### src/rtl/tank_controller.sv
// -----------------------------------------------------------------------------
// tank_controller
//   Converts debounced joystick and fire levels into a tank grid position and
//   direction, plus a single in-flight bullet. Tank and bullet each advance on
//   their own tick divider. An update is committed only in a cycle where the
//   VGA block is not scanning, so a frame never sees a torn position.
//
// Ports
//   clk, rst_n          pixel clock, asynchronous active-low reset
//   i_top_state[1:0]    top-level game state; play advances only in PLAY_STATE
//   i_VGA_buzy          1 = VGA is in the visible area; commits are deferred
//   i_up/down/left/right joystick levels, active-high
//   i_fire              fire button level, active-high (rising edge fires)
//   o_tank_x/y[5:0]     tank cell
//   o_tank_dir[1:0]     0=up 1=right 2=down 3=left
//   o_bullet_valid      bullet in flight
//   o_bullet_x/y[5:0]   bullet cell (hold the last value once the bullet dies)
//   o_bullet_dir[1:0]   bullet travel direction
// -----------------------------------------------------------------------------
module tank_controller #(
   parameter int         GRID_W     = 40,
   parameter int         GRID_H     = 30,
   parameter int         INIT_X     = 2,
   parameter int         INIT_Y     = 2,
   parameter int         INIT_DIR   = 0,
   parameter int         MOVE_DIV   = 3_125_000,
   parameter int         BULLET_DIV = 781_250,
   parameter logic [1:0] PLAY_STATE = 2'b01
) (
   input  logic       clk,
   input  logic       rst_n,
   input  logic [1:0] i_top_state,
   input  logic       i_VGA_buzy,
   input  logic       i_up,
   input  logic       i_down,
   input  logic       i_left,
   input  logic       i_right,
   input  logic       i_fire,
   output logic [5:0] o_tank_x,
   output logic [5:0] o_tank_y,
   output logic [1:0] o_tank_dir,
   output logic       o_bullet_valid,
   output logic [5:0] o_bullet_x,
   output logic [5:0] o_bullet_y,
   output logic [1:0] o_bullet_dir
);

   localparam int MW = (MOVE_DIV   > 1) ? $clog2(MOVE_DIV)   : 1;
   localparam int BW = (BULLET_DIV > 1) ? $clog2(BULLET_DIV) : 1;
   localparam logic [MW-1:0] MOVE_LAST   = MW'(MOVE_DIV - 1);
   localparam logic [BW-1:0] BULLET_LAST = BW'(BULLET_DIV - 1);
   localparam logic [5:0]    X_MAX       = 6'(GRID_W - 1);
   localparam logic [5:0]    Y_MAX       = 6'(GRID_H - 1);

   localparam logic [1:0] DIR_UP    = 2'd0;
   localparam logic [1:0] DIR_RIGHT = 2'd1;
   localparam logic [1:0] DIR_DOWN  = 2'd2;
   localparam logic [1:0] DIR_LEFT  = 2'd3;

   typedef enum logic {T_HOLD, T_RUN} tank_state_t;
   typedef enum logic {B_IDLE, B_FLY} bullet_state_t;

   // Neighbour cell in a direction; ok=0 when the step would leave the grid.
   // Bounds are tested on the current value so 6-bit wrap can never occur.
   typedef struct packed {
      logic       ok;
      logic [5:0] x;
      logic [5:0] y;
   } cell_t;

   function automatic cell_t step_cell(input logic [5:0] x, input logic [5:0] y,
                                       input logic [1:0] dir);
      cell_t c;
      c.ok = 1'b0;
      c.x  = x;
      c.y  = y;
      case (dir)
         DIR_UP:    if (y != 6'd0) begin c.ok = 1'b1; c.y = y - 6'd1; end
         DIR_RIGHT: if (x <  X_MAX) begin c.ok = 1'b1; c.x = x + 6'd1; end
         DIR_DOWN:  if (y <  Y_MAX) begin c.ok = 1'b1; c.y = y + 6'd1; end
         default:   if (x != 6'd0) begin c.ok = 1'b1; c.x = x - 6'd1; end
      endcase
      return c;
   endfunction

   // State registers
   tank_state_t   t_state,  t_state_d;
   bullet_state_t b_state,  b_state_d;
   logic [MW-1:0] move_cnt, move_cnt_d;
   logic [BW-1:0] bul_cnt,  bul_cnt_d;
   logic          move_pend, move_pend_d;
   logic          bul_pend,  bul_pend_d;
   logic          fire_q;
   logic          fire_req,  fire_req_d;
   logic [5:0]    tank_x, tank_x_d, tank_y, tank_y_d;
   logic [1:0]    tank_dir, tank_dir_d;
   logic [5:0]    bul_x, bul_x_d, bul_y, bul_y_d;
   logic [1:0]    bul_dir, bul_dir_d;

   // Combinational helpers
   logic       play, run;
   logic       move_tick, bul_tick;
   logic       move_commit, bul_commit, fire_commit;
   logic       fire_rise;
   logic       req_vld;
   logic [1:0] req_dir;
   cell_t      tank_nxt, bul_nxt;

   always_ff @(posedge clk or negedge rst_n) begin
      if (!rst_n) begin
         t_state   <= T_HOLD;
         b_state   <= B_IDLE;
         move_cnt  <= '0;
         bul_cnt   <= '0;
         move_pend <= 1'b0;
         bul_pend  <= 1'b0;
         fire_q    <= 1'b0;
         fire_req  <= 1'b0;
         tank_x    <= 6'(INIT_X);
         tank_y    <= 6'(INIT_Y);
         tank_dir  <= 2'(INIT_DIR);
         bul_x     <= '0;
         bul_y     <= '0;
         bul_dir   <= '0;
      end else begin
         t_state   <= t_state_d;
         b_state   <= b_state_d;
         move_cnt  <= move_cnt_d;
         bul_cnt   <= bul_cnt_d;
         move_pend <= move_pend_d;
         bul_pend  <= bul_pend_d;
         fire_q    <= i_fire;
         fire_req  <= fire_req_d;
         tank_x    <= tank_x_d;
         tank_y    <= tank_y_d;
         tank_dir  <= tank_dir_d;
         bul_x     <= bul_x_d;
         bul_y     <= bul_y_d;
         bul_dir   <= bul_dir_d;
      end
   end

   always_comb begin
      play      = (i_top_state == PLAY_STATE);
      t_state_d = play ? T_RUN : T_HOLD;
      // Entering play spends one cycle in HOLD; nothing can be pending then
      // because flags only set while already in play.
      run       = play && (t_state == T_RUN);

      move_tick = play && (move_cnt == MOVE_LAST);
      bul_tick  = play && (bul_cnt  == BULLET_LAST);
      fire_rise = i_fire && !fire_q;

      move_commit = run && move_pend && !i_VGA_buzy;
      bul_commit  = run && bul_pend  && !i_VGA_buzy;
      fire_commit = run && fire_req  && !i_VGA_buzy;

      // Dividers restart from 0 whenever play resumes; flags are one-deep.
      move_cnt_d  = (!play || move_tick) ? '0 : move_cnt + MW'(1);
      bul_cnt_d   = (!play || bul_tick)  ? '0 : bul_cnt  + BW'(1);
      move_pend_d = play && (move_tick || (move_pend && !move_commit));
      bul_pend_d  = play && (bul_tick  || (bul_pend  && !bul_commit));
      fire_req_d  = play && (fire_rise || (fire_req  && !fire_commit));

      // Joystick priority: up > down > left > right
      req_vld = i_up || i_down || i_left || i_right;
      if (i_up)        req_dir = DIR_UP;
      else if (i_down) req_dir = DIR_DOWN;
      else if (i_left) req_dir = DIR_LEFT;
      else             req_dir = DIR_RIGHT;

      // Pre-move neighbour: used both for the tank step and the spawn cell.
      tank_nxt = step_cell(tank_x, tank_y, tank_dir);
      bul_nxt  = step_cell(bul_x, bul_y, bul_dir);

      tank_x_d   = tank_x;
      tank_y_d   = tank_y;
      tank_dir_d = tank_dir;
      if (move_commit && req_vld) begin
         if (req_dir != tank_dir) begin
            tank_dir_d = req_dir;
         end else if (tank_nxt.ok) begin
            tank_x_d = tank_nxt.x;
            tank_y_d = tank_nxt.y;
         end
      end

      b_state_d = b_state;
      bul_x_d   = bul_x;
      bul_y_d   = bul_y;
      bul_dir_d = bul_dir;
      // A request landing while FLY, or with an off-grid spawn cell, is simply
      // consumed. A spawn also swallows a coincident bullet step.
      if (fire_commit && (b_state == B_IDLE) && tank_nxt.ok) begin
         b_state_d = B_FLY;
         bul_x_d   = tank_nxt.x;
         bul_y_d   = tank_nxt.y;
         bul_dir_d = tank_dir;
      end else if (bul_commit && (b_state == B_FLY)) begin
         if (bul_nxt.ok) begin
            bul_x_d = bul_nxt.x;
            bul_y_d = bul_nxt.y;
         end else begin
            b_state_d = B_IDLE;
         end
      end
   end

   assign o_tank_x       = tank_x;
   assign o_tank_y       = tank_y;
   assign o_tank_dir     = tank_dir;
   assign o_bullet_valid = (b_state == B_FLY);
   assign o_bullet_x     = bul_x;
   assign o_bullet_y     = bul_y;
   assign o_bullet_dir   = bul_dir;

endmodule

### config.mk
export PLATFORM = asap7
export DESIGN_NAME = tank_controller
export DESIGN_NICKNAME = d
export VERILOG_FILES = /design/src/rtl/tank_controller.sv
export SDC_FILE = /design/constraint.sdc
export NUM_CORES = 1
export LEC_CHECK = 0
export BUFFER_PORTS_ARGS = -buffer_cell BUFx3_ASAP7_75t_R
export CAP_MARGIN = 20
export CORE_AREA = 1 1 13 14.4
export CORNER = BC
export CTS_BUF_LIST = BUFx8_ASAP7_75t_R
export DETAILED_ROUTE_END_ITERATION = 8
export DIE_AREA = 0 0 14 15.4
export SETUP_SLACK_MARGIN = 10.0
export SLEW_MARGIN = 30
export SYNTH_ARGS = -nofsm -noshare
export SYNTH_HDL_FRONTEND = slang
export SYNTH_SLANG_ARGS = --single-unit
### constraint.sdc
# times in ps, capacitances in fF
create_clock -name clk -period 334 [get_ports clk]
set_clock_uncertainty 20 [all_clocks]
set_input_delay 66.8 -clock clk [delete_from_list [all_inputs] [get_ports clk]]
set_output_delay 66.8 -clock clk [all_outputs]
set_load 1 [all_outputs]
* After elaboration in Yosys (flattened, before gate mapping)
Cells that the tools add are included.
Storage, ports and cells: register bits 76, bits in latches 0, bits in writable memories 0, memory bits (read-only) 0, logic and storage cells 127, memories 0
Operators by class: $add $sub $neg 10, multiply operators 0, divide/modulo/power cells 0, $lt $le $gt $ge 4, equal/unequal tests 13, shift operators 0, mux-type cells 33, bitwise gates (word level) 2, reductions and logical operators 51
Operators by type and width (count):
- $mux 6 | 10
- $pmux 6 s2 | 4
- $mux 7 | 4
- $add 6x1->6 const B | 4
- $reduce_bool 6->1 | 4
- $sub 6x1->6 const B | 4
- $add 22x1->22 const B | 1
- $eq 22x22->1 const B | 1
- $mux 22 | 1
- $add 20x1->20 const B | 1
- $eq 20x20->1 const B | 1
- $logic_and 1x1->1 | 20
- $mux 20 | 1
- $lt 6x5->1 const B | 2
- $lt 6x6->1 const B | 2
- $reduce_and 5->1 | 2
- $ne 3x3->1 const B | 3
- $logic_or 1x1->1 | 8
- $mux 1 | 8
- $eq 2x1->1 const B | 3
- $logic_not 1->1 | 6
- $mux 2 | 3
- $pmux 1 s3 | 2
- $reduce_bool 3->1 | 2
- 9 further kinds | 16

* Longest topological paths before layout
Gate-level depths: netlist of the first run.
depth after elaboration 8, gate-level depth with buffers 9

* Worst setup path after synthesis of the first run
OpenSTA, ideal clock, no wires.
path type reg2reg, start point register move_cnt[0], end point register move_cnt[19], library setup time 14.6 ps, arrival 244.6 ps, data required time 299.4 ps, path slack 54.8 ps, stages on the path, launching flop included 7, cell sequence DFFASRHQNx1 > OR5x1 > OR4x2 > OR4x2 > OR3x1 > XOR2x2 > AND2x4
On the way: word-level cells in the longest chain between the ends 4, elaborated cells between the ends (all ways) 5, those cells by class 1 x add/sub; 1 x eq/ne; 1 x mux; 2 x reduce/logical
Ends and longest elaborated chain:
- from (decl) | RTL line 89 | logic [MW-1:0] move_cnt, move_cnt_d;
- from (signal assigned) | RTL line 128 | move_cnt <= move_cnt_d;
- branches (longest 3 deep; another with $add 22x1->22)
- $mux 22 * | RTL line 159 | move_cnt_d = (!play || move_tick) ? '0 : move_cnt + MW'(1);
- named net move_cnt_d[19] | RTL line 89
Mark *: on every way through the listed nets, which the timed path passes. A chain may end at the register's enable or synchronous reset.

* Final worst setup path of the first run
Ends and elaborated chain as after synthesis.

==> flow_metrics.tcl, run 1 <==
set metrics [dict create \
    firstDrtPassIters 4 \
    ctsHoldBuffers 0 \
    synth_compound_area_frac 0.176 \
    pin_count 39 \
    cts_resized 0 \
    grt_max_degree 54 \
    slew_violations 0 \
    critPathArrivalTime_ps 299 \
    rsz0062_at_grt "no" \
    post-route-period-util 0.873 \
    netlist_area_um2 69.8 \
    synth-seq-area-share 0.413 \
    yosys.area_share.simple 0.319 \
    hold_viol 0 \
    grt_pass1_wl_mm 2.29 \
    synth_seq_cells 76 \
    synth_fa_ha_area_frac 0.00292 \
    crit_path_start_kind "register" \
    placedInstanceArea_um2 78.0 \
    utilization 0.508 \
    status "complete, no violations" \
    p_per_area_nw_per_um2 7570 \
    dp_hpwl_mm 1.04 \
    worstMarginPinSlew_ps 157 \
    worstPathMaxFanout 7 \
    cts_inserted_buffers 9 \
    final_cell_mix "76 x DFFASRHQNx1, 76 x TIEHIx1, 50 x NAND2x1, 50 x AND3x1, 47 x INVx1" \
    routed_wl_mm 1.41 \
    maxCapViolations 0 \
    min_path_type "input pin to register" \
    postRouteAntennaNets 0 \
    yosys.area_share.xor_xnor 0.0324 \
    rows 49 \
    fmax_mhz 3430 \
    place_ws_ps 45.8 \
    avgSynthCellArea_um2 0.137 \
    final.min_clock_period_ps 292 \
    synth_top_cell_by_area "DFFASRHQNx1" \
    die_y_um 15.4 \
    die_w_um 14 \
    vias_per_cell 7.14 \
    crit_required_ps 342 \
    grt_overflow 0 \
    crit_type "register to register" \
    via_count 5148 \
    nNetsFinal 629 \
    synth_comb_area_leader "simple AND/OR/NAND/NOR gates" \
    clk_pin_slew_ps 13 \
    place_congestion 0.532 \
    cpPeakStageDelay_ps 54 \
    syn_inst 511 \
    critPathMostFrequentCell "OR4x2" \
    cts_tree "built" \
    drcViolationCount 0 \
    cts.sinks 76 \
    grt_pass1_vias 4816 \
    n_antenna_cell 0 \
    slowest_stage "DFFASRHQNx1" \
    cts.htree.levels 3 \
    fin_ws_ps 42.4 \
    drt_iter0_markers 79 \
    cts_setup_buffers 0 \
    area_growth_syn_to_layout_pct 14.9 \
    p_leak_nw 43.9 \
    crit_chain "OR5x1, OR4x2, OR4x2, OR3x1, XOR2x2, AND2x4" \
    core-area_um2 158 \
    dpl.cell_count 705 \
    dieArea_um2 216 \
    peakVddDrop_mv 2.30 \
    numPortBuffers 38 \
    setup_viol 0 \
    start_util 0.442 \
    hold_ws_ps 3.81 \
    layout-drive-gt1-share 0.262 \
    root_buffer "BUFx8" \
    synth_cell_types 40 \
    final_cells 721 \
    endpoint_kind "register" \
    clk_latency_ps 41 \
    final_cell_area_um2 80.2 \
    critical-path-top-delay-family "simple AND/OR/NAND/NOR gates" \
    clockBufferDepth 2 \
    ys_top_cells_by_area "DFFASRHQNx1 41%, AND3x1 6.3%, NAND2x1 6.3%" \
    power_mw 0.607 \
    relSlewSlack 0.510 \
    grt_use_total 0.0813 \
    ys_warn_count 1 \
    synth_top_area_share 0.413 \
    critical_path_buf_inv_count 0 \
    wire_per_inst_um 1.96 \
    finalSetupTns_ps 0 \
]
state kept, by name (all words and copies together), names as in the netlist, 2 cells and up:
name,flops
o_tank_dir,2
o_tank_y,6
o_bullet_x,6
move_cnt,22
o_bullet_y,6
o_tank_x,6
bul_cnt,20
o_bullet_dir,2
metal layers:
layer,global-route usage,routed length [µm],vias to the layer above,share of wire
M7,0,0,-,0
M4,0.0177,84,29,0.059
M6,0,0,0,0
M1,-,-,1939,-
M2,0.176,537,2936,0.38
M5,0.0229,31,0,0.022
M3,0.178,762,244,0.54
synth_stat cells:
master / instances
OA22x2: 1
DFFASRHQNx1: 76
TIEHIx1: 1
AND2x2: 28
AND3x1: 50
AO32x1: 3
AO221x1: 8
AND3x2: 1
AO21x1: 34
INVx1: 47
OR2x2: 25
BUFx6f: 1
OA21x2: 16
NAND2x1: 50
XNOR2x2: 9
NAND3x1: 3
NOR2x1: 10
AND2x4: 2
BUFx2: 18
OA33x2: 1
FAx1: 1
OR5x1: 5
OAI21x1: 14
AND5x1: 8
OR4x1: 15
AOI22x1: 2
OR3x1: 25
XOR2x2: 4
AOI21x1: 8
AND4x1: 15
AO22x1: 1
OR4x2: 2
AOI221x1: 1
XNOR2x1: 1
OA211x2: 12
NOR3x1: 1
AOI211x1: 5
OAI22x1: 1
BUFx3: 5
AO211x2: 1
path summary, 6_finish.rpt:
kind,slack (ps),startpoint,cells after the start,endpoint
max in group asynchronous,209,rst_n,2,move_cnt[5]
worst min register to register,24,o_tank_y[1],1,o_tank_y[1]
min in group asynchronous,15,rst_n,1,o_tank_x[3]
worst max register to register,42,move_cnt[0],6,move_cnt[19]
worst min-delay path,4,i_fire,1,fire_q
worst max-delay path,42,move_cnt[0],6,move_cnt[19]
worst register-to-register path, delay by kind of cell, from the launching register on:
| family | cells | stage delay, ps |
|---|---|---|
| flip-flops | 1 | 54 |
| AND/OR/NAND/NOR | 5 | 176 |
| XOR/XNOR | 1 | 28 |
area by class of cell:
type	instances	area, µm²
Sequential cell	76	28.8
Clock buffer	10	1.75
Clock inverter	6	0.467
Fill cell	850	77.7
Tap cell	98	2.86
Timing Repair Buffer	45	3.94
Tie cell	76	3.32
Multi-Input combinational cell	363	37.0
Inverter	47	2.06
cell families (layout without fill, tap and decap cells):
kind of cell | Yosys count | in the layout
buf+inv | 71 | 108
compound gates | 108 | 108
fa+ha+maj | 1 | 1
other cells | 1 | 76
xor+xnor | 14 | 14
simple gates | 240 | 240
flops | 76 | 76
report_power, final:
| group | leakage [nW] | switching, mW | total (mW) | internal, mW |
|---|---|---|---|---|
| clock network | 1.85 | 0.136 | 0.281 | 0.145 |
| registers | 7.99 | 0.0126 | 0.233 | 0.220 |
| logic | 34.0 | 0.0536 | 0.0936 | 0.0400 |
| total | 43.9 | 0.202 | 0.607 | 0.405 |
Note: power is estimated with default switching activity, not from simulation.
==> run 2: changes to the inputs <==
--- a/config.mk
+++ b/config.mk
@@ -12,6 +12,7 @@
 export CTS_BUF_LIST = BUFx8_ASAP7_75t_R
 export DETAILED_ROUTE_END_ITERATION = 8
 export DIE_AREA = 0 0 14 15.4
+export PLACE_DENSITY = 0.66
 export SETUP_SLACK_MARGIN = 10.0
 export SLEW_MARGIN = 30
 export SYNTH_ARGS = -nofsm -noshare
==> constraint.sdc (replaced) <==
# times in ps, capacitances in fF
create_clock -name clk -period 260 [get_ports clk]
set_clock_uncertainty 20 [all_clocks]
set_input_delay 52 -clock clk [delete_from_list [all_inputs] [get_ports clk]]
set_output_delay 52 -clock clk [all_outputs]
set_load 1 [all_outputs]
==> flow_metrics.tcl, run 2 (synthesized netlist as in run 1, its figures left out) <==
set metrics [dict create \
    slew_violations 0 \
    crit_required_ps 267 \
    cts.sinks 76 \
    relSlewSlack 0.652 \
    endpoint_kind "register" \
    cts_inserted_buffers 9 \
    wire_per_inst_um 1.85 \
    grt_pass1_wl_mm 2.34 \
    rows 49 \
    reg.largest.list "move_cnt (22), bul_cnt (20)" \
    start_util 0.442 \
    min_path_type "input pin to asynchronous set/reset pin" \
    root_buffer "BUFx8" \
    clk_latency_ps 41 \
    wl_m4_um 109 \
    postRouteAntennaNets 0 \
    fill_cells 837 \
    drcViolationCount 0 \
    nNetsFinal 690 \
    firstDrtPassIters 4 \
    fmax_mhz 4040 \
    clockBufferDepth 2 \
    core-area_um2 158 \
    m3_length_um 747 \
    peakVddDrop_mv 2.89 \
    hold_viol 0 \
    largest_reg_flops 22 \
    top_register "move_cnt" \
    critPathMostFrequentCell "OR5x1" \
    status "complete, no violations" \
    pin_count 39 \
    numPortBuffers 38 \
    worstPathMaxFanout 4 \
    wl_m2_um 550 \
    hold_ws_ps 8.94 \
    slowest_stage "DFFASRHQNx1" \
    drt_iter0_markers 131 \
    crit_chain "OR5x1, OR5x1, OR4x1, BUFx3, OR2x2, NAND2x1, AND3x1" \
    grt_pass1_vias 4888 \
    worstMarginPinSlew_ps 111 \
    die_y_um 15.4 \
    layout-drive-gt1-share 0.326 \
    critPathArrivalTime_ps 255 \
    die_w_um 14 \
    p_leak_nw 51.6 \
    p_per_area_nw_per_um2 9100 \
    final.min_clock_period_ps 248 \
    routed_wl_mm 1.45 \
    crit_path_start_kind "register" \
    grt_max_degree 40 \
    post-route-period-util 0.953 \
    via_count 5422 \
    rsz0062_at_grt "yes" \
    fin_ws_ps 12.3 \
    maxCapViolations 0 \
    grt_overflow 0 \
    final_common_cell "BUFx3" \
    cpPeakStageDelay_ps 42 \
    final_cell_mix "101 x BUFx3, 76 x DFFASRHQNx1, 76 x TIEHIx1, 50 x NAND2x1, 50 x AND3x1" \
    place_congestion 0.574 \
    clk_pin_slew_ps 12 \
    n_antenna_cell 0 \
    grt_use_total 0.0826 \
    crit_type "register to register" \
    vias_per_cell 6.93 \
    setup_viol 0 \
    finalSetupTns_ps 0 \
    cts_tree "built" \
    cts.htree.levels 3 \
    dp_hpwl_mm 1.09 \
    area_growth_syn_to_layout_pct 22.4 \
    dieArea_um2 216 \
    place_ws_ps 11.1 \
]
## run 2: where the power goes
| part | switching (mW) | total [mW] | internal (mW) |
|---|---|---|---|
| Combinational | 0.0755 | 0.138 | 0.0621 |
| Sequential | 0.0124 | 0.295 | 0.283 |
| Clock | 0.164 | 0.345 | 0.181 |
## run 2: cell type report
type,instances,area (µm²),share of cell area
clock buffers,10,1.75,0.0205
well taps,98,2.86,0.0334
repair buffers,106,9.32,0.109
tie cells,76,3.32,0.0389
multi-input cells,363,37.0,0.433
inverters,47,2.06,0.0240
flip-flops and latches,76,28.8,0.337
clock inverters,6,0.365,0.00426
## run 2: critical path: cells and delay by family, from the launching register on
family | cells | cell delay [ps]
buf+inv | 1 | 19
flops | 1 | 42
simple gates | 6 | 152
## run 2: final timing paths
| check | startpoint | endpoint | slack (ps) | cells after the start |
|---|---|---|---|---|
| max | bul_cnt[2] | bul_cnt[16] | 12 | 7 |
| min | rst_n | o_tank_x[2] | 9 | 2 |
| max reg2reg | bul_cnt[2] | bul_cnt[16] | 12 | 7 |
| min reg2reg | o_tank_y[5] | o_tank_y[5] | 22 | 1 |
| max in group asynchronous | rst_n | move_cnt[1] | 142 | 3 |
| min in group clk | i_fire | fire_q | 14 | 3 |
## run 2: through the flow
stage	power (mW)	area, µm²	utilization	std cells
3_5_place_dp	0.436	81.6	0.517	746
2_1_floorplan	0.392	73.3	-	586
3_3_place_gp	0.435	81.6	0.517	746
4_1_cts	0.781	84.0	0.532	765
6_report	0.778	85.5	0.542	782
5_1_grt	0.805	85.5	0.542	782
## run 2: layer usage
| metal | vias to the layer above | global-route usage | share of wire |
|---|---|---|---|
| M1 | 2062 | - | - |
| M2 | 3032 | 0.187 | 0.38 |
| M3 | 285 | 0.172 | 0.52 |
| M4 | 43 | 0.0159 | 0.075 |
| M5 | 0 | 0.0272 | 0.026 |
| M6 | 0 | 0 | 0 |
| M7 | - | 0 | 0 |
## run 2: repair_timing
| action | 4_1_cts | 5_1_grt |
|---|---|---|
| setup buffers | 1 | 16 |
| hold buffers | 2 | 1 |
| resized for setup | 0 | 1 |
| endpoints found under the setup margin | 2 | 12 |
| endpoints found under the hold margin | 3 | 1 |
| pin swaps | 1 | 7 |
==> run 3: changes to the inputs <==
==> constraint.sdc (replaced) <==
# times in ps, capacitances in fF
create_clock -name clk -period 210 [get_ports clk]
set_clock_uncertainty 20 [all_clocks]
set_input_delay 42 -clock clk [delete_from_list [all_inputs] [get_ports clk]]
set_output_delay 42 -clock clk [all_outputs]
set_load 1 [all_outputs]
==> flow_metrics.tcl, run 3 (synthesized netlist as in run 1, its figures left out) <==
set metrics [dict create \
    p_int_mw 0.731 \
    final.min_clock_period_ps 248 \
    place_ws_ps -48.0 \
    layout-drive-gt1-share 0.468 \
    cts.sinks 76 \
    crit_type "register to register" \
    grt_pass1_vias 5604 \
    hold_viol 0 \
    drcViolationCount 0 \
    status "complete, but fails checks" \
    p_per_area_nw_per_um2 10500 \
    drt_iter0_markers 108 \
    fin_ws_ps -38.3 \
    rsz0062_at_grt "yes" \
    firstDrtPassIters 2 \
    crit_required_ps 219 \
    cts_tree "built" \
    switchingPower_mw 0.326 \
    grt_pass1_wl_mm 2.63 \
    largest_reg_flops 22 \
    cts.htree.levels 3 \
    min_path_type "input pin to asynchronous set/reset pin" \
    postRouteAntennaNets 0 \
    routed_wl_mm 1.63 \
    reg.largest.list "move_cnt (22), bul_cnt (20)" \
    rows 49 \
    dp_hpwl_mm 1.18 \
    cts_inserted_buffers 9 \
    clk_latency_ps 41 \
    grt_max_degree 32 \
    setup_viol 63 \
    die_w_um 14 \
    crit_path_start_kind "register" \
    root_buffer "BUFx8" \
    peakVddDrop_mv 3.58 \
    placedInstanceArea_um2 89.6 \
    final_common_cell "BUFx3" \
    nNetsFinal 811 \
    pwr-share-clk 0.442 \
    worstRegToRegCells 6 \
    via_count 5974 \
    die_y_um 15.4 \
    n_antenna_cell 0 \
    area_growth_syn_to_layout_pct 43.7 \
    wire_per_inst_um 1.81 \
    fmax_mhz 4030 \
    hold_ws_ps 0.417 \
    utilization 0.636 \
    worstPathMaxFanout 3 \
    switching_share 0.308 \
    violations "negative setup slack" \
    pwr-share-comb 0.216 \
    core-area_um2 158 \
    maxCapViolations 0 \
    final_cell_area_um2 100 \
    relSlewSlack 0.749 \
    critPathArrivalTime_ps 257 \
    grt_overflow 0 \
    pwr-share-seq 0.343 \
    p_leak_nw 73.2 \
    final_cell_mix "188 x BUFx3, 76 x DFFASRHQNx1, 76 x TIEHIx1, 48 x AND3x1, 44 x NAND2x1" \
    post-route-period-util 1.18 \
    clockBufferDepth 2 \
    worstMarginPinSlew_ps 80.4 \
    numPortBuffers 38 \
    slew_violations 0 \
    clk_pin_slew_ps 12 \
    place_congestion 0.539 \
    finalSetupTns_ps -1122 \
    start_util 0.442 \
    dieArea_um2 216 \
    grt_use_total 0.0933 \
    pin_count 39 \
    endpoint_kind "register" \
    top_register "move_cnt" \
    vias_per_cell 6.62 \
]
-- run 3: cell count changes in the layout (fill, tap and decap cells not counted), moves of 3 or more --
| cell | previous run | this run |
|---|---|---|
| INVx2 | 4 | 16 |
| NAND2x1 | 50 | 44 |
| AND2x2 | 28 | 16 |
| INVx1 | 48 | 30 |
| BUFx3 | 101 | 188 |
| NOR2x2 | 0 | 3 |
| AND2x4 | 2 | 14 |
| NOR2x1 | 10 | 7 |
| BUFx6f | 1 | 34 |
| NAND2x2 | 0 | 6 |
-- run 3: timing repair --
item	4_1_cts	5_1_grt
hold buffers	3	0
cloned	8	0
setup buffers	34	18
setup endpoints to repair	83	87
resized for setup	63	18
endpoints found under the hold margin	29	0
pin swaps	35	29
-- run 3: power by group through the flow --
stage               Sequential [mW]  Clock (mW)  Combinational, mW
global placement              0.370           0              0.196
finish                        0.362       0.467              0.228
detailed placement            0.370           0              0.198
floorplan                     0.370           0              0.118
CTS                           0.362       0.472              0.222
global route                  0.363       0.490              0.237
-- run 3: metrics by stage --
| step | power [mW] | instances |
|---|---|---|
| 3_3_place_gp | 0.566 | 826 |
| 2_1_floorplan | 0.487 | 586 |
| 3_5_place_dp | 0.568 | 826 |
| 5_1_grt | 1.09 | 903 |
| 4_1_cts | 1.06 | 886 |
| 6_report | 1.06 | 903 |
-- run 3: routing by layer --
| layer | share of wire | global-route usage | up-vias | routed length, µm |
|---|---|---|---|---|
| M1 | - | - | 2306 | - |
| M2 | 0.35 | 0.193 | 3355 | 565 |
| M3 | 0.56 | 0.213 | 280 | 907 |
| M4 | 0.077 | 0.0227 | 33 | 125 |
| M5 | 0.018 | 0.0212 | 0 | 30 |
| M6 | 0 | 0 | 0 | 0 |
| M7 | 0 | 0 | - | 0 |
-- run 3: cell type report --
class                      count  area [µm²]
multi-input combinational    364        38.9
tie                           76        3.32
clock buffer                  12        2.10
fill                         806        57.5
inverter                      47        2.46
clock inverter                 4       0.262
timing repair buffer         225        21.6
sequential                    76        28.8
timing repair inverter         1      0.0437
tap                           98        2.86
-- run 3: worst paths after layout --
check / start / endpoint / slack (ps)
min: rst_n / o_tank_x[5] / 0.4
max reg2reg: move_cnt[0] / move_cnt[19] / -38
max: move_cnt[0] / move_cnt[19] / -38
max in group asynchronous: rst_n / bul_cnt[2] / 111
min in group clk: i_fire / fire_q / 4
min reg2reg: bul_cnt[14] / bul_cnt[14] / 31
-- run 3: critical path, stage by stage, from the launching register on --
cell and delay, ps:
DFFASRHQNx1 43, OR5x1 38, OR4x2 31, OR4x2 35
OR3x1 28, XOR2x2 27, AND2x4 13
